==> src/rtl/ssc_pkg.sv <==
// ============================================================================
// Module   : ssc_pkg
// Purpose  : Shared state encoding and default constants for ssc_seq_ctrl.
// Revision : 1.0 - initial release
// ============================================================================
`default_nettype none

package ssc_pkg;

  typedef enum logic [1:0] {
    IDLE = 2'd0,
    FILL = 2'd1,
    RUN  = 2'd2
  } state_e;

  localparam int unsigned c_DIV     = 100_000_000;
  localparam logic [3:0]  c_RST_PAT = 4'b1011;

endpackage

`default_nettype wire

==> src/rtl/ssc_tick_gen.sv <==
// ============================================================================
// Module   : ssc_tick_gen
// Purpose  : Free-running 0..DIV-1 divider with enable and synchronous clear.
// Revision : 1.0 - initial release
// ============================================================================
`default_nettype none

module ssc_tick_gen
  import ssc_pkg::*;
#(
  parameter int unsigned DIV = c_DIV
) (
  input  logic clk,
  input  logic rst,
  input  logic en_i,
  input  logic clr_i,
  output logic tick_o
);

  localparam int unsigned     c_CW   = (DIV > 1) ? $clog2(DIV) : 1;
  localparam logic [c_CW-1:0] c_LAST = c_CW'(DIV - 1);

  logic [c_CW-1:0] cnt_q;
  logic [c_CW-1:0] cnt_d;
  logic            w_last;

  assign w_last = (cnt_q == c_LAST);
  assign tick_o = en_i & w_last;

  always_comb begin
    cnt_d = cnt_q;
    if (clr_i) begin
      cnt_d = '0;
    end else if (en_i) begin
      cnt_d = w_last ? '0 : cnt_q + c_CW'(1);
    end
  end

  always_ff @(posedge clk) begin
    if (rst) begin
      cnt_q <= '0;
    end else begin
      cnt_q <= cnt_d;
    end
  end

endmodule

`default_nettype wire

==> src/rtl/ssc_seq_ctrl.sv <==
// ============================================================================
// Module   : ssc_seq_ctrl
// Purpose  : Serial sequence checker controller: sampling, window match, count.
// Revision : 1.0 - initial release
// ============================================================================
`default_nettype none

module ssc_seq_ctrl
  import ssc_pkg::*;
#(
  parameter int unsigned      DIV     = c_DIV,
  parameter int unsigned      PAT_W   = 4,
  parameter int unsigned      CNT_W   = 8,
  parameter logic [PAT_W-1:0] RST_PAT = PAT_W'(c_RST_PAT)
) (
  input  logic             clk_main,
  input  logic             rst,
  input  logic             start,
  input  logic             stop,
  input  logic             cfg_valid,
  input  logic [PAT_W-1:0] cfg_pattern,
  input  logic             cfg_overlap,
  output logic             cfg_ready,
  input  logic             data_in,
  output logic             sample_tick,
  output logic [PAT_W-1:0] out_light,
  output logic             success_light,
  output logic [CNT_W-1:0] match_count,
  output logic             busy
);

  localparam int unsigned      c_FW      = $clog2(PAT_W + 1);
  localparam logic [c_FW-1:0]  c_FULL    = c_FW'(PAT_W);
  localparam logic [CNT_W-1:0] c_CNT_MAX = '1;

  state_e           state_q, state_d;
  logic [PAT_W-1:0] win_q, win_d;
  logic [PAT_W-1:0] pat_q, pat_d;
  logic             ovl_q, ovl_d;
  logic             succ_q, succ_d;
  logic [CNT_W-1:0] cnt_q, cnt_d;
  logic [c_FW-1:0]  fill_q, fill_d;

  logic             w_tick;
  logic             w_idle;
  logic             w_full;
  logic [PAT_W-1:0] w_win_shift;
  logic [c_FW-1:0]  w_fill_inc;

  assign w_idle = (state_q == IDLE);

  ssc_tick_gen #(
    .DIV (DIV)
  ) u_tick_gen (
    .clk    (clk_main),
    .rst    (rst),
    .en_i   (~w_idle),
    .clr_i  (w_idle),
    .tick_o (w_tick)
  );

  always_comb begin
    state_d     = state_q;
    win_d       = win_q;
    pat_d       = pat_q;
    ovl_d       = ovl_q;
    succ_d      = succ_q;
    cnt_d       = cnt_q;
    fill_d      = fill_q;
    w_win_shift = {win_q[PAT_W-2:0], data_in};
    w_fill_inc  = fill_q + c_FW'(1);
    w_full      = 1'b0;

    if (w_idle && cfg_valid) begin
      pat_d = cfg_pattern;
      ovl_d = cfg_overlap;
    end

    unique case (state_q)
      IDLE: begin
        if (start && !stop) begin
          state_d = FILL;
          win_d   = '0;
          cnt_d   = '0;
          succ_d  = 1'b0;
          fill_d  = '0;
        end
      end
      FILL, RUN: begin
        // stop takes priority over a coincident tick: no shift, no match
        if (stop) begin
          state_d = IDLE;
          succ_d  = 1'b0;
        end else if (w_tick) begin
          win_d  = w_win_shift;
          succ_d = 1'b0;
          w_full = (state_q == RUN) || (w_fill_inc == c_FULL);
          if (state_q == FILL) begin
            fill_d = w_fill_inc;
          end
          if (w_full) begin
            state_d = RUN;
            if (w_win_shift == pat_q) begin
              succ_d = 1'b1;
              if (cnt_q != c_CNT_MAX) begin
                cnt_d = cnt_q + CNT_W'(1);
              end
              // non-overlapping: keep the window but demand PAT_W fresh samples
              if (!ovl_q) begin
                state_d = FILL;
                fill_d  = '0;
              end
            end
          end
        end
      end
      default: begin
        state_d = IDLE;
      end
    endcase
  end

  always_ff @(posedge clk_main) begin
    if (rst) begin
      state_q <= IDLE;
      win_q   <= '0;
      pat_q   <= RST_PAT;
      ovl_q   <= 1'b1;
      succ_q  <= 1'b0;
      cnt_q   <= '0;
      fill_q  <= '0;
    end else begin
      state_q <= state_d;
      win_q   <= win_d;
      pat_q   <= pat_d;
      ovl_q   <= ovl_d;
      succ_q  <= succ_d;
      cnt_q   <= cnt_d;
      fill_q  <= fill_d;
    end
  end

  assign cfg_ready     = w_idle;
  assign busy          = ~w_idle;
  assign sample_tick   = w_tick;
  assign out_light     = win_q;
  assign success_light = succ_q;
  assign match_count   = cnt_q;

endmodule

`default_nettype wire

==> config.mk <==
export PLATFORM = ihp-sg13g2
export DESIGN_NAME = ssc_seq_ctrl
export DESIGN_NICKNAME = d
export VERILOG_FILES = /design/src/rtl/ssc_pkg.sv /design/src/rtl/ssc_tick_gen.sv /design/src/rtl/ssc_seq_ctrl.sv
export SDC_FILE = /design/constraint.sdc
export NUM_CORES = 1
export LEC_CHECK = 0
export ABC_AREA = 1
export BUFFER_PORTS_ARGS = -buffer_cell sg13g2_buf_2
export CAP_MARGIN = 0
export CORE_AREA = 25 25 127 130
export DETAILED_ROUTE_END_ITERATION = 6
export DIE_AREA = 0 0 152 155
export PLACE_DENSITY_LB_ADDON = 0.3
export SETUP_SLACK_MARGIN = 0.02
export SYNTH_ARGS = -nofsm -noshare
export SYNTH_HDL_FRONTEND = slang
export SYNTH_SLANG_ARGS = --single-unit
==> constraint.sdc <==
create_clock -name clk_main -period 3.1 [get_ports clk_main]
set_input_delay 0.31 -clock clk_main [delete_from_list [all_inputs] [get_ports clk_main]]
set_output_delay 0.31 -clock clk_main [all_outputs]
set_load 0.03 [all_outputs]
Yosys cells after proc, flatten, opt, wreduce, memory -nomap -nowiden --
Index checks and enable logic that the tools add are counted.
Operators by class: reduce and logical (&&, ||, !) cells 12, eq/ne operators 14, bitwise operators 2, mux-type cells 32, add/sub/neg operators 3
Operator list (number):
- $mux 8 | 6
- $add 27x1->27 const B | 1
- $eq 27x27->1 const B | 1
- $mux 3 | 7
- $pmux 8 s2 | 1
- $mux 2 | 6
- $mux 4 | 3
- $ne 2x2->1 const B | 5
- $add 8x1->8 const B | 1
- $ne 8x8->1 const B | 1
- $pmux 4 s2 | 1
- $reduce_and 7->1 | 1
- $ne 3x3->1 const B | 2
- $pmux 3 s2 | 1
- $reduce_and 3->1 | 2
- $mux 1 | 5
- $eq 4x4->1 | 1
- $pmux 2 s2 | 1
- $reduce_and 4->1 | 1
- $add 3x1->3 const B | 1
- $eq 3x3->1 const B | 1
- $reduce_or 3->1 | 1
- $eq 2x1->1 const B | 1
- $eq 2x2->1 const B | 1
- other kinds (10) | 11
Storage, ports and cells: output and inout bits 16, logic and storage cells 71, input bits 11, register bits after elaboration 50

Longest topological paths before layout --
Gate-level depths: netlist of the first run.
depth in word-level cells 8, mapped depth 13, depth with buffers taken out 13

Hierarchy --
A second synthesis of the first run with hierarchy kept.
Second synthesis, totals: cells, all modules 342, area total of the unflattened synthesis 4888.0 um2
By module, submodules not included:
- ssc_seq_ctrl | sequential area each 1126.7 um2, cells each 182, times used 1, area each 2469.4 um2
- ssc_tick_gen | sequential area each 1322.7 um2, cells each 160, times used 1, area each 2418.6 um2

Least setup slack after synthesis of the first run --
OpenSTA, ideal clock, no wires.
kind reg2reg, start point register state_q[1], end point register cnt_q[4] (netlist: match_count[4]), stages on the path, launching flop included 12, clock period less this slack 1.455 ns, slack 1.645 ns, required time 2.969 ns, buffers on the path 0, library setup time 0.131 ns, arrival 1.324 ns, path through dfrbpq_1 > nor2_2 > inv_1 > nor3_1 > inv_1 > a21oi_2 > nor2_2 > nor2b_2 > inv_4 > nor2_1 > nor2_1 > nor3_1
On the way: longest elaborated chain between the ends 5, elaborated cells on any way between the ends 16, classes of those cells 8 x eq/ne; 1 x mux; 2 x bitwise; 5 x reduce/logical
RTL lines:
- start: declaration | line ssc_seq_ctrl.sv:36 | state_e state_q, state_d;
- start signal: assignment | line ssc_seq_ctrl.sv:133 | state_q <= state_d;
- $logic_not 2->1 | line ssc_seq_ctrl.sv:50 | assign w_idle = (state_q == IDLE);
- net cfg_ready | line ssc_seq_ctrl.sv:23 | output logic cfg_ready,
- $not 1->1
- net busy | line ssc_seq_ctrl.sv:29 | output logic busy
- $and 1x1->1 | line ssc_tick_gen.sv:28 | assign tick_o = en_i & w_last;
- $ne 2x2->1 (no line)
- $reduce_and 7->1 (no line)
- end signal: assignment | line ssc_seq_ctrl.sv:138 | cnt_q <= cnt_d;
- end: declaration | line ssc_seq_ctrl.sv:41 | logic [CNT_W-1:0] cnt_q, cnt_d;
The timed path passes the listed nets, and every way through them passes these cells. A chain may end at the register's enable or synchronous reset.

Final worst setup path of the first run --
start point register u_tick_gen.cnt_q[0], end point register u_tick_gen.cnt_q[14]
On the way: longest elaborated chain between the ends 2, elaborated cells on any way between the ends 3, classes of those cells 1 x add/sub; 1 x eq/ne; 1 x reduce/logical
RTL lines:
- start: declaration | line ssc_tick_gen.sv:23 | logic [c_CW-1:0] cnt_q;
- start signal: assignment | line ssc_tick_gen.sv:43 | cnt_q <= cnt_d;
- parallel branches: the longest is 2 deep, another holds $add 27x1->27
Several ways; the timed one is not identified.

==> out/metrics.csv, run 1 <==
stage;metric;value;unit
run_status;status;finished, final reports clean;
die;row cnt;27;
synthesis;Cells after Synth;307;
worst_setup_path;r2r setup slk;1360;ps
job;max_cap viols;0;
worst_hold_path;hold path cells;2;
die;full die area;23600;µm²
finish;Fillers;624;
sta;pins over their fanout limit;0;
sta;RSZ-0062 raised after global routing;no;
worst_setup_path;critical path fanouts, max;8;
clocking;clk root buf;buf_4;
synthesis;Synth area leaders;dfrbpq_1 54%, nor2_1 9.0%, inv_1 6.5%, nor3_1 6.2%, nand2_1 4.8%;
placed_design;routability cong.;0.470;
sta;Setup-failing EPs final;0;
die;Horiz. Die Dim;152;µm
route;DR vias/cell;5.12;
pwr;PD cells;277;nW/µm²
finish;Area Overhead vs Synth;16.8;%
worst_setup_path;Crit Reg-Reg Endpoint;u_tick_gen.cnt_q[14];
worst_hold_path;Min-Delay Path Class;in -> reg;
global_route;GRT overflow;0;
worst_setup_path;CP Launch Type;register;
sta;TNS Setup;0;ps
die;TAP cells;0;
worst_setup_path;WS Path Type;reg -> reg;
placed_design;IO Port Bufs;26;
clocking;CTS tree;done;
synthesis;Netlist cell types;26;
finish;# diodes;0;
clocking;CTS H-Tree Depth;3;
pwr;Max IR drop VDD;0.00247;V
worst_setup_path;worst r2r src;u_tick_gen.cnt_q[0];
pwr;Internal Pwr Total;1.13;mW
finish;commonest non-fill, non-tap cell in the layout;inv_1;
route;DRT Pass-1 Iters;4;
synthesis;cell area after synthesis;4530;µm²
global_route;vias in the first global route;2144;
pwr;Sw Pwr;0.333;mW
sta;Final min period;1740;ps
sta;Hold Vio Cnt, Final;0;
clocking;CTS Hold Bufs;0;
global_route;Metal2 GRT Util;10.5;%
global_route;global-route Metal3 utilization;6.95;%
clocking;post-CTS setup buffer count;0;
synthesis;FF+latch count, synth;50;
pwr;Seq pwr share;66.0;%
pwr;combinational power share;16.6;%
sta;period utilization;56.2;%
global_route;GR peak layer;Metal2;
sta;Max Clock Skew;4.62;ps
route;DR WL/cell;17.5;µm
route;drt drc;0;
sta;max-slew violation count;0;
clocking;Clock transition at path regs;50;ps
worst_setup_path;cell depth of the worst flop-to-flop path;11;
placed_design;post-place setup slack;1360;ps
finish;commonest non-fill, non-tap cells in the layout;60 x inv_1, 56 x nor2_1, 50 x dfrbpq_1, 50 x tiehi, 31 x nor3_1;
route;DR iter-0 viols;178;
pwr;clock share of power;17.4;%
pwr;switch share;22.8;%
worst_setup_path;Worst setup EP type;register;
worst_setup_path;required time worst endpoint;3210;ps
global_route;largest net degree at the start of global routing;9;
global_route;first-pass GRT wire length;11700;µm
synthesis;share of the synthesized area in the top cell type;54.1;%
synthesis;Synth Area per Inst;14.8;µm²
synthesis;Seq/Total Area, Yosys;54.1;%
sta;worst slew pin tran;299;ps
die;DIE HEIGHT;155;µm
global_route;GRT Metal4 Usage;0.291;%
die;Initial Utilization;43.8;%
sta;max frequency;574;MHz
route;antenna violation net count after detailed routing;0;
worst_hold_path;hold path start;rst;
clocking;clock sink total;50;
finish;layout cell share with drive strength beyond 1;11.3;%
global_route;antenna violations before repair;0;
clocking;CTS resizes;0;
synthesis;largest area contributor in the synthesized netlist;dfrbpq_1;
clocking;total clock buffers created by CTS;9;
die;core area;10300;µm²
worst_hold_path;Hold EP;fill_q[2];
die;# IOs;27;
placed_design;dpl hpwl;5550;µm
sta;worst setup margin;1360;ps
finish;nets;405;
synthesis;Synth Warn #;1;
route;DRT Wirelength;6950;µm
global_route;Total GRT Usage;4.32;%
route;vias;2037;
sta;Rel. slew slack;88.1;%
clocking;Skew-Pair Late Insertion Delay;230;ps
worst_setup_path;crit path DAT;1850;ps
clocking;CTS max path bufs;2;
pwr;LEAKAGE;328;nW
per-stage QoR:
stage / instances / power, mW / util, % / hold WS, ps / area, µm²
6_report: 398 / 1.46 / 51.2 / 242 / 5290
5_1_grt: 398 / 1.54 / 51.2 / 232 / 5290
4_1_cts: 398 / 1.48 / 51.2 / 229 / 5290
3_5_place_dp: 383 / 1.22 / 49.6 / 279 / 5130
3_3_place_gp: 383 / 1.22 / 49.6 / 271 / 5130
2_1_floorplan: 356 / 1.15 / - / 258 / 4880
kinds of logic after synthesis:
group | after synthesis | synth area share (%)
AO/OA/AOI/OAI | 41 | 8.69
XOR/XNOR | 4 | 1.28
buffers and inverters | 57 | 7.09
flip-flops | 50 | 54.1
other | 1 | 0.160
AND/OR/NAND/NOR | 154 | 28.7
critical path, cell delays in order, from the launching register on:
cell	delay [ps]
dfrbpq_1	210
nand2_2	70
nor3_2	130
nand4_1	210
nor2_1	180
nand2_2	120
inv_1	50
nor2_1	90
inv_1	140
buf_1	180
buf_1	170
nor3_1	80
power groups by stage:
stage,clock network [mW],registers [mW],logic [mW]
floorplan,0,0.987,0.165
global placement,0,0.978,0.242
detailed placement,0,0.979,0.245
CTS,0.267,0.966,0.246
global route,0.291,0.969,0.280
finish,0.254,0.966,0.243
Yosys cell counts (all sizes together):
library cell / number
a21oi: 22
a221oi: 3
and2: 4
and3: 2
buf: 2
dfrbpq: 50
inv: 55
nand2: 32
nand2b: 1
nand3: 7
nand3b: 1
nand4: 6
nor2: 58
nor2b: 7
nor3: 34
nor4: 2
o21ai: 16
tiehi: 1
xor2: 4
registers in the layout, summed over array words and instances (netlist names):
register,cells
u_tick_gen.cnt_q,27
success_light,1
state_q,2
pat_q,4
match_count,8
ovl_q,1
out_light,4
fill_q,3
metal layers:
layer   wire (µm)  vias up
Metal1          -     1152
Metal2       3610      854
Metal3       3120       31
Metal4        216        0
Metal5          0        -
how the worst max path moves through the flow:
stage | from | endpoint | slack [ps] | cells past startpoint
2_1_floorplan | state_q[1] | match_count[4] | 1650 | 11
3_3_place_gp | u_tick_gen.cnt_q[0] | u_tick_gen.cnt_q[15] | 1450 | 11
3_5_place_dp | u_tick_gen.cnt_q[0] | u_tick_gen.cnt_q[14] | 1360 | 11
4_1_cts | u_tick_gen.cnt_q[0] | u_tick_gen.cnt_q[14] | 1340 | 11
5_1_grt | u_tick_gen.cnt_q[0] | u_tick_gen.cnt_q[14] | 1100 | 11
6_report | u_tick_gen.cnt_q[0] | u_tick_gen.cnt_q[14] | 1360 | 11
cell type report:
class,count,area (µm²),area share [%]
Clock buffer,9,131,2.47
Multi-Input combinational cell,199,1750,33.1
Clock inverter,6,32.7,0.617
Tie cell,50,363,6.86
Timing Repair Buffer,29,258,4.87
Inverter,55,305,5.76
Sequential cell,50,2450,46.3
(Power assumes the default switching activity.)
==> run 2: changes to the inputs <==
- ABC_AREA: 1 -> 0
- CORE_AREA: 25 25 127 130 -> 25 25 130 133
- DIE_AREA: 0 0 152 155 -> 0 0 155 158
- clock period: 3.1 -> 1.8 ns (I/O delays scaled with it)
==> out/metrics.csv, run 2 <==
stage;metric;value;unit
run_status;status;finished, final reports clean;
global_route;largest net degree at the start of global routing;9;
route;DR iter-0 viols;114;
die;core area;11000;µm²
worst_setup_path;Worst setup EP type;output pin;
sta;Rel. slew slack;85.4;%
synthesis;cell area after synthesis;4780;µm²
sta;worst slew pin tran;365;ps
die;Initial Utilization;43.4;%
sta;pins over their fanout limit;0;
route;drt drc;0;
worst_setup_path;cell mode on critical path;buf_2;
route;DR WL/cell;19.9;µm
route;antenna violation net count after detailed routing;0;
placed_design;routability cong.;0.497;
synthesis;Synth Area per Inst;17.0;µm²
clocking;CTS Hold Bufs;0;
sta;Final min period;1620;ps
worst_setup_path;required time worst endpoint;1620;ps
clocking;clock sink total;50;
route;DR vias/cell;5.47;
die;Horiz. Die Dim;155;µm
worst_setup_path;WS Path Type;reg -> out;
finish;layout cell share with drive strength beyond 1;10.9;%
synthesis;Seq/Total Area, Yosys;51.2;%
sta;period utilization;90.1;%
die;# IOs;27;
placed_design;dpl hpwl;5750;µm
worst_setup_path;cell family with most CP delay;simple AND/OR/NAND/NOR gates;
route;DRT Pass-1 Iters;4;
die;full die area;24500;µm²
global_route;antenna violations before repair;0;
worst_setup_path;cell depth of the worst flop-to-flop path;8;
pwr;LEAKAGE;355;nW
clocking;CTS H-Tree Depth;3;
synthesis;share of the synthesized area in the top cell type;51.2;%
worst_setup_path;max incr delay on CP;230;ps
die;TAP cells;0;
route;vias;2053;
finish;max reg flops;27;
global_route;first-pass GRT wire length;12300;µm
sta;TNS Setup;0;ps
clocking;CTS max path bufs;2;
worst_setup_path;critical path depth;7;
sta;hold_ws;113;ps
finish;commonest non-fill, non-tap cells in the layout;50 x dfrbpq_1, 50 x tiehi, 44 x nor2_1, 28 x buf_2, 24 x xor2_1;
worst_hold_path;Min-Delay Path Class;in -> reg;
worst_setup_path;Crit-path slowest cell;dfrbpq_1;
finish;Area Overhead vs Synth;16.2;%
worst_setup_path;WP buf/inv;3;
die;row cnt;28;
global_route;Total GRT Usage;4.41;%
sta;Setup-failing EPs final;0;
finish;# diodes;0;
synthesis;most instantiated cells after synthesis;50 x dfrbpq_1, 44 x nor2_1, 24 x xor2_1;
global_route;GRT overflow;0;
clocking;Clock transition at path regs;50;ps
synthesis;largest area contributor in the synthesized netlist;dfrbpq_1;
clocking;CTS tree;done;
die;DIE HEIGHT;158;µm
pwr;Max IR drop VDD;0.00329;V
finish;core occupancy in the finished layout;50.4;%
finish;nets;382;
sta;Hold Vio Cnt, Final;0;
worst_setup_path;critical path fanouts, max;7;
pwr;PD cells;368;nW/µm²
placed_design;IO Port Bufs;26;
sta;Max Clock Skew;8.19;ps
finish;register bank with the most flops;u_tick_gen.cnt_q;
sta;RSZ-0062 raised after global routing;no;
sta;max-slew violation count;0;
global_route;vias in the first global route;2092;
clocking;Skew-Pair Late Insertion Delay;240;ps
route;DRT Wirelength;7450;µm
synthesis;Synth Warn #;1;
sta;max frequency;617;MHz
synthesis;predominant post-synthesis flop cell;dfrbpq_1;
worst_setup_path;crit path DAT;1440;ps
worst_hold_path;hold path cells;2;
job;max_cap viols;0;
synthesis;Netlist cell types;30;
synthesis;most frequent cell after synthesis;dfrbpq_1;
clocking;clk root buf;buf_4;
worst_setup_path;CP cell instances;nand4_1, buf_2, nor4_2, nand3_1, buf_1, nor2_1, buf_2;
synthesis;Cells after Synth;282;
worst_setup_path;CP Launch Type;register;
synthesis;Synth area leaders;dfrbpq_1 51%, xor2_1 7.3%, nor2_1 6.7%, xnor2_1 3.0%, a21oi_1 2.8%;
synthesis;FF+latch count, synth;50;
clocking;total clock buffers created by CTS;9;
run 2: changes by cell type in the layout (fill, tap and decap cells not counted), sizes merged, moves of 5 or more:
cell,previous run,this run
or2,0,6
nor2,58,44
inv,61,19
o21ai,16,8
nor3,34,10
nand2,32,18
buf,38,46
mux2,0,5
xnor2,0,10
a21oi,22,15
xor2,4,24
nor4,2,7
nand3,7,15
run 2: worst paths after layout:
path                            start            end  slack, ps
setup / recovery  u_tick_gen.cnt_q[1]    sample_tick        180
hold / removal                   stop     state_q[1]        110
setup reg to reg  u_tick_gen.cnt_q[1]  success_light        290
hold reg to reg          out_light[3]   out_light[3]        300
run 2: routing by layer:
metal / GRT usage, % / vias up / routed length [µm]
Metal4: 0.0384 / 0 / 153
Metal1: - / 1140 / -
Metal2: 11.1 / 891 / 4080
Metal3: 7.04 / 22 / 3220
Metal5: 0 / - / 0
run 2: kinds of logic after synthesis:
family | count (synthesis) | synth area share (%)
buffers and inverters | 21 | 2.84
XOR/XNOR | 34 | 10.3
flip-flops | 50 | 51.2
AND/OR/NAND/NOR | 141 | 27.3
other | 1 | 0.152
AO/OA/AOI/OAI | 30 | 6.33
multiplexers | 5 | 1.90
run 2: report_power, final:
part | switching [mW] | internal (mW)
logic | 0.0506 | 0.0315
clock network | 0.260 | 0.195
registers | 0.00676 | 1.50
run 2: area by class of cell:
| cell class | count | area (µm²) |
|---|---|---|
| fillers | 657 | 5470 |
| flip-flops and latches | 50 | 2450 |
| multi-input cells | 210 | 2190 |
| tie cells | 50 | 363 |
| repair buffers | 37 | 319 |
| clock buffers | 9 | 131 |
| inverters | 13 | 70.8 |
| clock inverters | 6 | 32.7 |
run 2: worst reg2reg max path, stage delays in order (launching register included):
cell      delay [ps]
dfrbpq_1         230
nand4_1          130
buf_2            120
buf_1             80
nor3_2           150
nand4_1          190
a21o_1           160
a221oi_1         150
mux2_1           190
run 2: per-stage QoR:
step / total power, mW / std cells / setup slack [ps] / cell area (µm²)
finish: 2.05 / 375 / 179 / 5560
global route: 2.12 / 375 / 66.2 / 5560
CTS: 2.06 / 371 / 89.2 / 5520
detailed placement: 1.61 / 356 / 245 / 5360
global placement: 1.61 / 356 / 254 / 5360
floorplan: 1.59 / 331 / 378 / 5140
run 2: what timing repair did:
item	in CTS	in global routing
setup endpoints to repair	0	1
hold endpoints to repair	0	0
setup buffers	0	4
gates resized for setup	0	0
